File: config.mk
export PLATFORM = asap7
export DESIGN_NAME = serial_adder
export DESIGN_NICKNAME = d
export VERILOG_FILES = /design/src/rtl/serial_adder_pkg.sv /design/src/rtl/serial_adder_fa_cell.sv /design/src/rtl/serial_adder.sv
export SDC_FILE = /design/constraint.sdc
export NUM_CORES = 1
export LEC_CHECK = 0
export BUFFER_PORTS_ARGS = -buffer_cell BUFx4_ASAP7_75t_R
export CORE_MARGIN = 1
export CORE_UTILIZATION = 61
export CORNER = TC
export CTS_BUF_LIST = BUFx16f_ASAP7_75t_R
export CTS_CLUSTER_DIAMETER = 10
export CTS_CLUSTER_SIZE = 10
export DETAILED_ROUTE_END_ITERATION = 8
export GPL_ROUTABILITY_DRIVEN = 0
export GPL_TIMING_DRIVEN = 0
export PLACE_DENSITY_LB_ADDON = 0.08
export SETUP_SLACK_MARGIN = 20.0
export SKIP_LAST_GASP = 1
export SLEW_MARGIN = 40
export SYNTH_ARGS = -nofsm -noshare
export SYNTH_HDL_FRONTEND = slang
export SYNTH_SLANG_ARGS = --single-unit
File: constraint.sdc
# times in ps, capacitances in fF
create_clock -name clk -period 530 [get_ports clk]
set_input_delay 106 -clock clk [delete_from_list [all_inputs] [get_ports clk]]
set_output_delay 106 -clock clk [all_outputs]
set_load 1 [all_outputs]
File: src/rtl/serial_adder_pkg.sv
// ---------------------------------------------------------------------------
// serial_adder_pkg
//   Shared types and helpers for the multi-cycle serial add/subtract unit.
//   sa_state_t : controller states (IDLE / RUN / DONE)
//   sa_cnt_w   : width of a counter able to hold 0 .. steps-1 (minimum 1 bit)
// ---------------------------------------------------------------------------
package serial_adder_pkg;

   typedef enum logic [1:0] {
      IDLE = 2'd0,
      RUN  = 2'd1,
      DONE = 2'd2
   } sa_state_t;

   // $clog2(1) is 0, which would give a zero-width counter for STEPS=1.
   function automatic int unsigned sa_cnt_w(input int unsigned steps);
      if (steps <= 1) begin
         return 1;
      end
      return unsigned'($clog2(steps));
   endfunction

endpackage : serial_adder_pkg

File: src/rtl/serial_adder_fa_cell.sv
// ---------------------------------------------------------------------------
// fa_cell
//   Single-bit full adder, one slice of the serial adder's carry chain.
//   a, b : operand bits
//   cin  : carry in
//   y    : {cout, s}
// ---------------------------------------------------------------------------
module fa_cell (
   input  logic       a,
   input  logic       b,
   input  logic       cin,
   output logic [1:0] y
);

   assign y = {(a & b) | (a & cin) | (b & cin), a ^ b ^ cin};

endmodule : fa_cell

File: src/rtl/serial_adder.sv
// ---------------------------------------------------------------------------
// serial_adder
//   Multi-cycle add/subtract: takes two WIDTH-bit operands over a
//   valid/ready handshake, processes BITS_PER_CYCLE bits per clock through a
//   chain of full-adder cells, and presents {sum, cout, ovf} on a second
//   valid/ready handshake.
//
//   clk          : rising-edge clock
//   n_reset      : asynchronous active-low reset
//   start_valid  : a/b/sub valid          start_ready : operands accepted
//   a, b         : operands               sub         : 1 = a-b, 0 = a+b
//   busy         : state != IDLE
//   res_valid    : result valid           res_ready   : consumer takes result
//   sum          : result mod 2^WIDTH
//   cout         : carry out of MSB (for sub, 1 = no borrow)
//   ovf          : two's-complement overflow
// ---------------------------------------------------------------------------
module serial_adder
   import serial_adder_pkg::*;
#(
   parameter int unsigned WIDTH          = 8,
   parameter int unsigned BITS_PER_CYCLE = 1
) (
   input  logic             clk,
   input  logic             n_reset,
   input  logic             start_valid,
   output logic             start_ready,
   input  logic [WIDTH-1:0] a,
   input  logic [WIDTH-1:0] b,
   input  logic             sub,
   output logic             busy,
   output logic             res_valid,
   input  logic             res_ready,
   output logic [WIDTH-1:0] sum,
   output logic             cout,
   output logic             ovf
);

   localparam int unsigned STEPS     = WIDTH / BITS_PER_CYCLE;
   localparam int unsigned CW        = sa_cnt_w(STEPS);
   localparam logic [CW-1:0] LAST_STEP = CW'(STEPS - 1);

   if ((WIDTH < 2) || (WIDTH % BITS_PER_CYCLE != 0)) begin : g_bad_cfg
      $error("serial_adder: WIDTH must be >= 2 and a multiple of BITS_PER_CYCLE");
   end

   sa_state_t        state_q, state_d;
   logic [WIDTH-1:0] opa_q, opa_d;
   logic [WIDTH-1:0] opb_q, opb_d;
   logic [WIDTH-1:0] acc_q, acc_d;
   logic [WIDTH-1:0] sum_q, sum_d;
   logic             carry_q, carry_d;
   logic             cout_q, cout_d;
   logic             ovf_q, ovf_d;
   logic [CW-1:0]    step_q, step_d;

   logic [BITS_PER_CYCLE:0]             c;
   logic [BITS_PER_CYCLE-1:0]           s;
   logic [WIDTH+BITS_PER_CYCLE-1:0]     acc_shift;

   // Carry chain across the slice: c[0] is the registered carry, c[N] the
   // slice carry-out, c[N-1] the carry into the top cell of the slice.
   assign c[0] = carry_q;

   for (genvar i = 0; i < BITS_PER_CYCLE; i++) begin : g_cell
      fa_cell u_fa (
         .a   (opa_q[i]),
         .b   (opb_q[i]),
         .cin (c[i]),
         .y   ({c[i+1], s[i]})
      );
   end

   always_ff @(posedge clk or negedge n_reset) begin
      if (!n_reset) begin
         state_q <= IDLE;
         opa_q   <= '0;
         opb_q   <= '0;
         acc_q   <= '0;
         sum_q   <= '0;
         carry_q <= 1'b0;
         cout_q  <= 1'b0;
         ovf_q   <= 1'b0;
         step_q  <= '0;
      end else begin
         state_q <= state_d;
         opa_q   <= opa_d;
         opb_q   <= opb_d;
         acc_q   <= acc_d;
         sum_q   <= sum_d;
         carry_q <= carry_d;
         cout_q  <= cout_d;
         ovf_q   <= ovf_d;
         step_q  <= step_d;
      end
   end

   always_comb begin
      state_d     = state_q;
      opa_d       = opa_q;
      opb_d       = opb_q;
      acc_d       = acc_q;
      sum_d       = sum_q;
      carry_d     = carry_q;
      cout_d      = cout_q;
      ovf_d       = ovf_q;
      step_d      = step_q;
      start_ready = 1'b0;
      res_valid   = 1'b0;
      acc_shift   = {s, acc_q};

      unique case (state_q)
         IDLE: begin
            start_ready = 1'b1;
            if (start_valid) begin
               state_d = RUN;
               opa_d   = a;
               // Subtraction as a + ~b + 1: invert b here, seed the carry.
               opb_d   = b ^ {WIDTH{sub}};
               carry_d = sub;
               step_d  = '0;
            end
         end
         RUN: begin
            opa_d   = opa_q >> BITS_PER_CYCLE;
            opb_d   = opb_q >> BITS_PER_CYCLE;
            acc_d   = acc_shift[WIDTH+BITS_PER_CYCLE-1:BITS_PER_CYCLE];
            carry_d = c[BITS_PER_CYCLE];
            step_d  = step_q + CW'(1);
            if (step_q == LAST_STEP) begin
               state_d = DONE;
               // Partial sums build up in acc_q so the visible result only
               // changes on completion and is retained through IDLE/RUN.
               sum_d   = acc_d;
               cout_d  = c[BITS_PER_CYCLE];
               ovf_d   = c[BITS_PER_CYCLE-1] ^ c[BITS_PER_CYCLE];
            end
         end
         DONE: begin
            res_valid = 1'b1;
            if (res_ready) begin
               state_d = IDLE;
            end
         end
         default: begin
            state_d = IDLE;
         end
      endcase
   end

   assign busy = (state_q != IDLE);
   assign sum  = sum_q;
   assign cout = cout_q;
   assign ovf  = ovf_q;

endmodule : serial_adder

==> flow_metrics.env, run 1 <==
export IMPL_outcome="finished, final reports clean"
export IMPL_clock_sinks=39
export IMPL_rows=25
export IMPL_critPathMaxStageDelay_ps=72
export IMPL_startpoint_types="flip-flop"
export IMPL_timing_critical_path_cells="BUFx2 > AND2x2 > BUFx4"
export IMPL_critical_path_slowest_cell="DFFASRHQNx1"
export IMPL_timing_final_hold_violations=0
export IMPL_layout_worst_path_cycle_share_pct=60.55
export IMPL_routed_via_count=1917
export IMPL_drt_iter0_markers=46
export IMPL_timing_critical_path_required_ps=424
export IMPL_holdBufCountCts=0
export IMPL_synth_warnings=1
export IMPL_finished_layout_cell_area_um2=36.92
export IMPL_cap_violations=0
export IMPL_netlist_top_cell_by_area="DFFASRHQNx1"
export IMPL_clock_tree_htree_level_count=2
export IMPL_number_of_gates_given_a_new_drive_strength_after_cts=0
export IMPL_ys_types=21
export IMPL_peakVddDrop_v=0.003528
export IMPL_setup_viol_count_final=0
export IMPL_highest_clock_rate_mhz=3116
export IMPL_clk_path_buf_depth=2
export IMPL_rsz0062_at_grt="false"
export IMPL_cp_buffers_inverters=2
export IMPL_mapped_cells=193
export IMPL_drt_vias_per_instance=5.972
export IMPL_synthToLayoutAreaGrowth_pct=28.46
export IMPL_worst_clock_skew_ps=1.953
export IMPL_grt_first_pass_wirelength_um=793
export IMPL_timing_critical_path_to_type="primary output"
export IMPL_critical_path_startpoint="state_q[0]"
export IMPL_grt_start_max_net_pins=40
export IMPL_setup_bufs_post_cts=0
export IMPL_hold_path_class="reg -> reg"
export IMPL_min_period_ps=320.9
export IMPL_drt_pre_antenna_iters=3
export IMPL_die_width_um=8.863
export IMPL_yosysSeqAreaShare_pct=51.45
export IMPL_worstPathArrival_ps=215
export IMPL_tightest_slew_ps=94.25
export IMPL_remaining_drc_errors=0
export IMPL_final_antenna_net_count=0
export IMPL_rr_startpoint="state_q[0]"
export IMPL_core_area_um2=45.93
export IMPL_finalSetupTns_ps=0
export IMPL_worst_path_class_setup="reg -> out"
export IMPL_antenna_cells=0
export IMPL_cts_root_buf="BUFx16f"
export IMPL_synth_ff_latch_count=39
export IMPL_clk_latency_ps=40
export IMPL_powerDensity_nw_per_um2=13260
export IMPL_dp_hpwl_um=344.8
export IMPL_delay_heaviest_family_cp="flip-flops"
export IMPL_placement_io_buffers=32
export IMPL_global_route_usage_total_pct=8.050
export IMPL_netlist_area_leader_share_pct=51.45
export IMPL_first_global_vias=1826
export IMPL_slew_violations=0
export IMPL_cts_inserted_buffers=5
export IMPL_fin_nets=292
export IMPL_hold_path_startpoint="acc_q[1]"
export IMPL_clk_transition_reported_paths_ps=10
export IMPL_routed_wire_length_per_instance_um=1.455
export IMPL_timing_max_slew_rel_slack_pct=70.55
export IMPL_final_layout_size_suffix_gt1_share_pct=34.32
export IMPL_dpl_instance_area_um2=35.12
export IMPL_synth_avg_cell_area_um2=0.1489
export IMPL_fp_dieArea_um2=78.55
export IMPL_die_height_um=8.863
export IMPL_timing_critical_path_fanout_max=10
export IMPL_initial_core_util_pct=62.57
export IMPL_wl_um=467
export IMPL_synthesis_area_um2=28.74
export IMPL_globalRouteOverflowTotal=0
export IMPL_io_pins=34
export IMPL_p_leak_nw=26.23
export IMPL_main_area_contributors_after_synthesis="DFFASRHQNx1 51%, AOI21x1 6.5%, INVx1 5.3%"
export IMPL_tritoncts="built"
==> power by group <==
group / internal, mW / total (mW) / switching [mW]
registers: 0.140 / 0.170 / 0.0297
clock network: 0.0667 / 0.103 / 0.0359
logic: 0.116 / 0.217 / 0.100
==> synthesized netlist by cell type <==
library cell   n
AO21x1        12
NAND2x1        3
AND2x2        12
OR3x1          2
OR2x2          2
DFFASRHQNx1   39
TIEHIx1        1
NOR2x1         9
OR4x1          1
AND3x1        16
OA21x2        11
BUFx2          8
OA222x2        7
AOI21x1       16
BUFx3          4
INVx1         35
FAx1           1
AO32x1         3
XOR2x2         2
XNOR2x2        7
OAI21x1        2
==> final cells by class <==
cell class / instances / area [um2]
inverters: 35 / 1.531
well taps: 50 / 1.458
flip-flops and latches: 39 / 14.78
repair buffers: 32 / 3.266
fillers: 219 / 9.010
multi-input cells: 106 / 11.45
clock inverters: 3 / 0.1895
plain buffers: 12 / 0.9331
clock buffers: 5 / 1.604
tie cells: 39 / 1.706
==> cell usage in the layout (no fill, tap or decap) <==
master       instances
OA222x2              7
INVx1               35
OA21x2              11
BUFx2                8
AND3x1              16
AOI21x1             16
XNOR2x2              7
BUFx4               32
OR3x1                2
OAI21x1              2
AO32x1               3
AND2x2              12
OR2x2                2
OR4x1                1
DFFASRHQNx1         39
TIEHIx1             39
XOR2x2               2
AO21x1              12
INVx2                2
INVx3                1
BUFx3                4
FAx1                 1
NAND2x1              3
BUFx16f              5
NOR2x1               9
==> layer usage <==
metal,GRT usage (%),wire length [um],vias up
M1,-,-,741
M4,3.541,47,21
M2,17.32,168,1056
M7,0,0,-
M3,15.59,232,99
M6,0,0,0
M5,3.101,20,0
==> stage by stage <==
step	hold slack [ps]	setup WS [ps]	std cells	power, mW	util (%)
final	61.11	209.1	321	0.4895	80.38
after global routing	63.47	204.4	321	0.5067	80.38
after CTS	61.39	208.8	321	0.4913	80.38
after detailed placement	61.53	252.5	313	0.3884	76.48
after global placement	60.82	252.7	313	0.3850	76.48
after floorplan	58.81	288.6	231	0.3414	-
==> final timing paths <==
check	end	slack (ps)	depth (start not counted)
setup / recovery	res_valid	209	3
hold / removal	sum[0]	61	1
setup reg to reg	ovf	297	5
hold reg to reg	sum[0]	61	1
max in group asynchronous	opa_q[6]	420	1
min in group asynchronous	acc_q[1]	82	1
==> cells by family (layout without fill, tap and decap cells) <==
kind of cell | count (synthesis) | in the layout | share of synthesized area (%)
compound gates | 51 | 51 | 20.35
flops | 39 | 39 | 51.45
other cells | 1 | 39 | 0.1522
xor+xnor | 9 | 9 | 5.023
simple gates | 45 | 45 | 13.75
buf+inv | 47 | 87 | 8.574
fa+ha+maj | 1 | 1 | 0.7103
==> state kept, by name, summed over array words and instances, names as in the netlist <==
| name | cells |
|---|---|
| acc_q | 7 |
| carry_q | 1 |
| cout | 1 |
| opa_q | 8 |
| opb_q | 8 |
| ovf | 1 |
| state_q | 2 |
| step_q | 3 |
| sum | 8 |
Note: power is estimated with default switching activity, not from simulation.
==> inputs of run 2 (changes only) <==
- CORE_UTILIZATION: 61 -> 51
- clock period: 530 -> 260 ps (I/O delays scaled with it)
==> flow_metrics.env, run 2 (synthesis results as in run 1) <==
export IMPL_dp_hpwl_um=352.2
export IMPL_io_pins=34
export IMPL_worst_path_class_setup="reg -> out"
export IMPL_worst_clock_skew_ps=3.012
export IMPL_first_global_vias=1884
export IMPL_timing_critical_path_to_type="primary output"
export IMPL_timing_max_slew_rel_slack_pct=70.97
export IMPL_holdBufCountCts=0
export IMPL_routed_wire_length_per_instance_um=1.465
export IMPL_clk_transition_reported_paths_ps=11
export IMPL_routed_via_count=1929
export IMPL_dpl_instance_area_um2=35.24
export IMPL_startpoint_types="flip-flop"
export IMPL_min_period_ps=239.6
export IMPL_grt_first_pass_wirelength_um=824
export IMPL_dr_max_layer_used="M5"
export IMPL_finalSetupTns_ps=0
export IMPL_outcome="finished, final reports clean"
export IMPL_core_area_um2=54.33
export IMPL_worstReg2RegEnd="cout"
export IMPL_switching_fraction_of_total_power_pct=33.73
export IMPL_finished_layout_cell_area_um2=37.88
export IMPL_clkPwrFrac_pct=20.4
export IMPL_initial_core_util_pct=52.90
export IMPL_cap_violations=0
export IMPL_clk_latency_ps=40
export IMPL_drt_pre_antenna_iters=3
export IMPL_timing_critical_path_required_ps=208
export IMPL_rr_startpoint="step_q[0]"
export IMPL_final_layout_size_suffix_gt1_share_pct=36.46
export IMPL_route_layer_m2_wl_um=171
export IMPL_clock_tree_htree_level_count=2
export IMPL_p_leak_nw=27.98
export IMPL_layout_worst_path_cycle_share_pct=92.16
export IMPL_timing_critical_path_fanout_max=5
export IMPL_wl_um=485
export IMPL_grt_start_max_net_pins=40
export IMPL_clk_path_buf_depth=2
export IMPL_cts_inserted_buffers=5
export IMPL_die_height_um=9.506
export IMPL_sequentialPowerShare_pct=33.6
export IMPL_powerDensity_nw_per_um2=27150
export IMPL_worstPathArrival_ps=188
export IMPL_power_net_switching_mw=0.3469
export IMPL_setup_viol_count_final=0
export IMPL_cts_root_buf="BUFx16f"
export IMPL_drt_vias_per_instance=5.828
export IMPL_timing_final_hold_violations=0
export IMPL_slew_violations=0
export IMPL_clock_sinks=39
export IMPL_filler_cell_count=307
export IMPL_tightest_slew_ps=92.88
export IMPL_global_route_usage_total_pct=7.155
export IMPL_rsz0062_at_grt="true"
export IMPL_commonest_cells_after_routing_fill_and_taps_aside="39 x DFFASRHQNx1, 39 x TIEHIx1, 33 x INVx1, 30 x BUFx4"
export IMPL_p_int_mw=0.6816
export IMPL_peakVddDrop_v=0.006348
export IMPL_placement_io_buffers=32
export IMPL_r2r_cells=5
export IMPL_rows=27
export IMPL_fin_nets=298
export IMPL_drt_iter0_markers=74
export IMPL_m4_length_um=51
export IMPL_antenna_cells=0
export IMPL_synthToLayoutAreaGrowth_pct=31.81
export IMPL_globalRouteOverflowTotal=0
export IMPL_remaining_drc_errors=0
export IMPL_hold_path_class="in -> async"
export IMPL_highest_clock_rate_mhz=4173
export IMPL_wl_m3_um=250
export IMPL_fp_dieArea_um2=90.36
export IMPL_die_width_um=9.506
export IMPL_reg2reg_slack_ps=30
export IMPL_final_antenna_net_count=0
export IMPL_p_comb_share_pct=46.0
export IMPL_layout_core_utilization_pct=69.73
export IMPL_tritoncts="built"
==> run 2: final cells by class <==
type | instances | area [um2] | share of cell area (%)
plain buffers | 12 | 1.137 | 3.002
flip-flops and latches | 39 | 14.78 | 39.03
clock buffers | 5 | 1.604 | 4.234
tie cells | 39 | 1.706 | 4.503
clock inverters | 3 | 0.1895 | 0.5004
well taps | 54 | 1.575 | 4.157
inverters | 35 | 1.560 | 4.119
repair buffers | 38 | 3.820 | 10.08
multi-input cells | 106 | 11.50 | 30.37
==> run 2: per-layer routing <==
layer	GRT usage [%]	up-vias
M7	0	-
M6	0	0
M5	2.015	0
M4	3.307	19
M3	14.97	100
M2	14.67	1057
M1	-	753
==> run 2: how the worst max path moves through the flow <==
stage               startpoint  endpoint  slack [ps]
floorplan            step_q[2]      cout          38
global placement     step_q[2]      cout          26
detailed placement   step_q[2]    sum[7]          25
CTS                 state_q[0]      busy          16
global route        state_q[0]      busy          15
finish              state_q[0]      busy          20
==> run 2: power by group through the flow <==
stage                     Sequential, mW  Clock [mW]  Combinational, mW
after floorplan                    0.341           0              0.355
final                              0.345       0.210              0.473
after CTS                          0.348       0.211              0.456
after global routing               0.351       0.218              0.497
after global placement             0.348           0              0.439
after detailed placement           0.350           0              0.444
==> run 2: worst max-delay path, stage by stage (launching register included) <==
cell and delay (ps):
DFFASRHQNx1 69, BUFx3 30, AND2x4 23, INVx2 8, BUFx4f 16
==> run 2: what timing repair did <==
action / 4_1_cts / 5_1_grt
pin swaps: 0 / 2
resized for setup: 5 / 7
gates cloned: 0 / 0
hold endpoints to repair: 0 / 0
endpoints found under the setup margin: 1 / 17
setup buffers: 1 / 5
==> run 2: metrics by stage <==
stage | power, mW | worst slack, ps | hold WS (ps) | instances
after detailed placement | 0.7940 | 25.30 | 60.75 | 317
after global placement | 0.7866 | 26.18 | 59.55 | 317
after CTS | 1.015 | 15.62 | 31.24 | 326
after floorplan | 0.6959 | 38.14 | 30.84 | 231
after global routing | 1.066 | 14.95 | 29.27 | 331
final | 1.029 | 20.39 | 29.60 | 331
==> inputs of run 3 (changes only) <==
- ABC_AREA: not set -> 1
- CORE_UTILIZATION: 51 -> 53
==> flow_metrics.env, run 3 <==
export IMPL_outcome="finished, final reports clean"
export IMPL_clock_tree_htree_level_count=2
export IMPL_timing_final_hold_violations=0
export IMPL_yosysSeqAreaShare_pct=41.51
export IMPL_commonest_cells_after_routing_fill_and_taps_aside="51 x INVx1, 39 x DFFASRHQNx1, 39 x TIEHIx1, 34 x OAI21x1"
export IMPL_clkPwrFrac_pct=17.4
export IMPL_dp_hpwl_um=408.6
export IMPL_power_net_switching_mw=0.4912
export IMPL_switching_fraction_of_total_power_pct=41.74
export IMPL_sequentialPowerShare_pct=27.6
export IMPL_clk_transition_reported_paths_ps=10
export IMPL_yosys_top_cells_count="49 x INVx1, 39 x DFFASRHQNx1, 34 x OAI21x1"
export IMPL_synthesis_area_um2=35.62
export IMPL_grt_first_pass_wirelength_um=956
export IMPL_cts_inserted_buffers=5
export IMPL_wl_um=551
export IMPL_drt_iter0_markers=9
export IMPL_fin_nets=350
export IMPL_die_height_um=10.20
export IMPL_first_global_vias=2151
export IMPL_critical_path_startpoint="carry_q"
export IMPL_ys_types=27
export IMPL_layout_worst_path_cycle_share_pct=89.34
export IMPL_drt_pre_antenna_iters=2
export IMPL_worst_clock_skew_ps=2.474
export IMPL_timing_critical_path_fanout_max=2
export IMPL_final_antenna_net_count=0
export IMPL_timing_critical_path_required_ps=281
export IMPL_initial_core_util_pct=53.93
export IMPL_layout_cells_most_common="INVx1"
export IMPL_core_area_um2=66.05
export IMPL_cap_violations=0
export IMPL_synth_ff_latch_count=39
export IMPL_most_common_cell_in_the_synthesized_netlist="INVx1"
export IMPL_whs_ps=28.03
export IMPL_synth_avg_cell_area_um2=0.1430
export IMPL_worstPathArrival_ps=253
export IMPL_p_int_mw=0.6856
export IMPL_rows=30
export IMPL_cts_root_buf="BUFx16f"
export IMPL_finalSetupTns_ps=0
export IMPL_netlist_area_leader_share_pct=41.51
export IMPL_synth_async_reset_ratio_pct=100.0
export IMPL_hold_path_class="in -> async"
export IMPL_fp_dieArea_um2=104.0
export IMPL_p_comb_share_pct=55.0
export IMPL_min_period_ps=232.3
export IMPL_peakVddDrop_v=0.007907
export IMPL_powerDensity_nw_per_um2=26590
export IMPL_routed_via_count=2192
export IMPL_synth_top_flop_cell="DFFASRHQNx1"
export IMPL_mapped_cells=249
export IMPL_routed_wire_length_per_instance_um=1.416
export IMPL_p_leak_nw=30.29
export IMPL_clock_sinks=39
export IMPL_timing_max_slew_rel_slack_pct=68.80
export IMPL_worst_path_class_setup="reg -> reg"
export IMPL_timing_critical_path_to_type="flip-flop"
export IMPL_setup_viol_count_final=0
export IMPL_die_width_um=10.20
export IMPL_final_layout_size_suffix_gt1_share_pct=23.10
export IMPL_drt_vias_per_instance=5.635
export IMPL_rr_startpoint="carry_q"
export IMPL_startpoint_types="flip-flop"
export IMPL_global_route_usage_total_pct=7.423
export IMPL_dpl_instance_area_um2=42.30
export IMPL_main_area_contributors_after_synthesis="DFFASRHQNx1 42%, OAI21x1 11%, NOR2x1 7.9%"
export IMPL_globalRouteOverflowTotal=0
export IMPL_tightest_slew_ps=99.83
export IMPL_synthToLayoutAreaGrowth_pct=24.27
export IMPL_filler_cell_count=387
export IMPL_placement_io_buffers=32
export IMPL_highest_clock_rate_mhz=4305
export IMPL_clk_path_buf_depth=2
export IMPL_remaining_drc_errors=0
export IMPL_clk_latency_ps=40
export IMPL_io_pins=34
export IMPL_netlist_top_cell_by_area="DFFASRHQNx1"
export IMPL_reg2reg_slack_ps=28
export IMPL_rsz0062_at_grt="false"
export IMPL_tritoncts="built"
export IMPL_antenna_cells=0
export IMPL_slew_violations=0
export IMPL_synth_warnings=1
export IMPL_holdBufCountCts=0
export IMPL_finished_layout_cell_area_um2=44.26
export IMPL_grt_start_max_net_pins=40
run 3: cell type report:
type,instances,area (um2),area share [%]
Tap cell,60,1.750,3.953
Timing Repair Buffer,34,3.499,7.905
Sequential cell,39,14.78,33.40
Clock buffer,5,1.604,3.623
Buffer,14,1.706,3.854
Tie cell,39,1.706,3.854
Multi-Input combinational cell,142,16.58,37.45
Inverter,53,2.493,5.632
Clock inverter,3,0.1458,0.3294
run 3: worst paths after layout:
check                            end  cells after the start
setup / recovery              sum[7]                      5
hold / removal              opa_q[3]                      1
setup reg to reg              sum[7]                      5
hold reg to reg             opa_q[7]                      1
max in group asynchronous  step_q[2]                      1
min in group clk            opa_q[7]                      3
run 3: per-stage QoR:
| step | power (mW) | utilization (%) | instances | setup WS (ps) |
|---|---|---|---|---|
| 6_report | 1.177 | 67.02 | 389 | 27.72 |
| 4_1_cts | 1.182 | 66.87 | 388 | 22.44 |
| 3_3_place_gp | 0.9636 | 64.04 | 379 | 23.73 |
| 3_5_place_dp | 0.9688 | 64.04 | 379 | 20.52 |
| 2_1_floorplan | 0.8657 | - | 287 | 40.45 |
| 5_1_grt | 1.224 | 67.02 | 389 | 20.51 |
run 3: cell families (layout without fill, tap and decap cells):
| kind of cell | Yosys count | count (layout) | share of synthesized area [%] |
|---|---|---|---|
| simple gates | 76 | 76 | 23.91 |
| buf+inv | 67 | 109 | 11.83 |
| compound gates | 55 | 55 | 17.56 |
| flops | 39 | 39 | 41.51 |
| xor+xnor | 10 | 10 | 4.503 |
| fa+ha+maj | 1 | 1 | 0.5731 |
| other cells | 1 | 39 | 0.1228 |
run 3: what timing repair did:
action | CTS | global route
pin swaps | 0 | 1
resized for setup | 1 | 1
endpoints found under the setup margin | 1 | 4
gates cloned | 0 | 0
setup buffers | 1 | 1
run 3: worst max-delay path: stages, from the launching register on:
cell and delay (ps):
DFFASRHQNx1 62, INVx1 25, FAx1 67, INVx1 32
NAND3x2 16, NAND2x2 12
run 3: metal layers:
metal / routed length (um) / share of wire [%] / vias up / GRT usage, %
M1: - / - / 870 / -
M2: 211 / 38 / 1202 / 15.81
M3: 276 / 50 / 95 / 15.51
M4: 42 / 7.6 / 25 / 2.500
M5: 20 / 3.6 / 0 / 2.351
M6: 0 / 0 / 0 / 0
M7: 0 / 0 / - / 0
run 3: power by group through the flow:
stage | sequential (mW) | combinational [mW] | clock, mW
floorplan | 0.324 | 0.541 | 0
global placement | 0.327 | 0.636 | 0
detailed placement | 0.329 | 0.640 | 0
CTS | 0.325 | 0.649 | 0.208
global route | 0.329 | 0.682 | 0.213
finish | 0.325 | 0.647 | 0.205
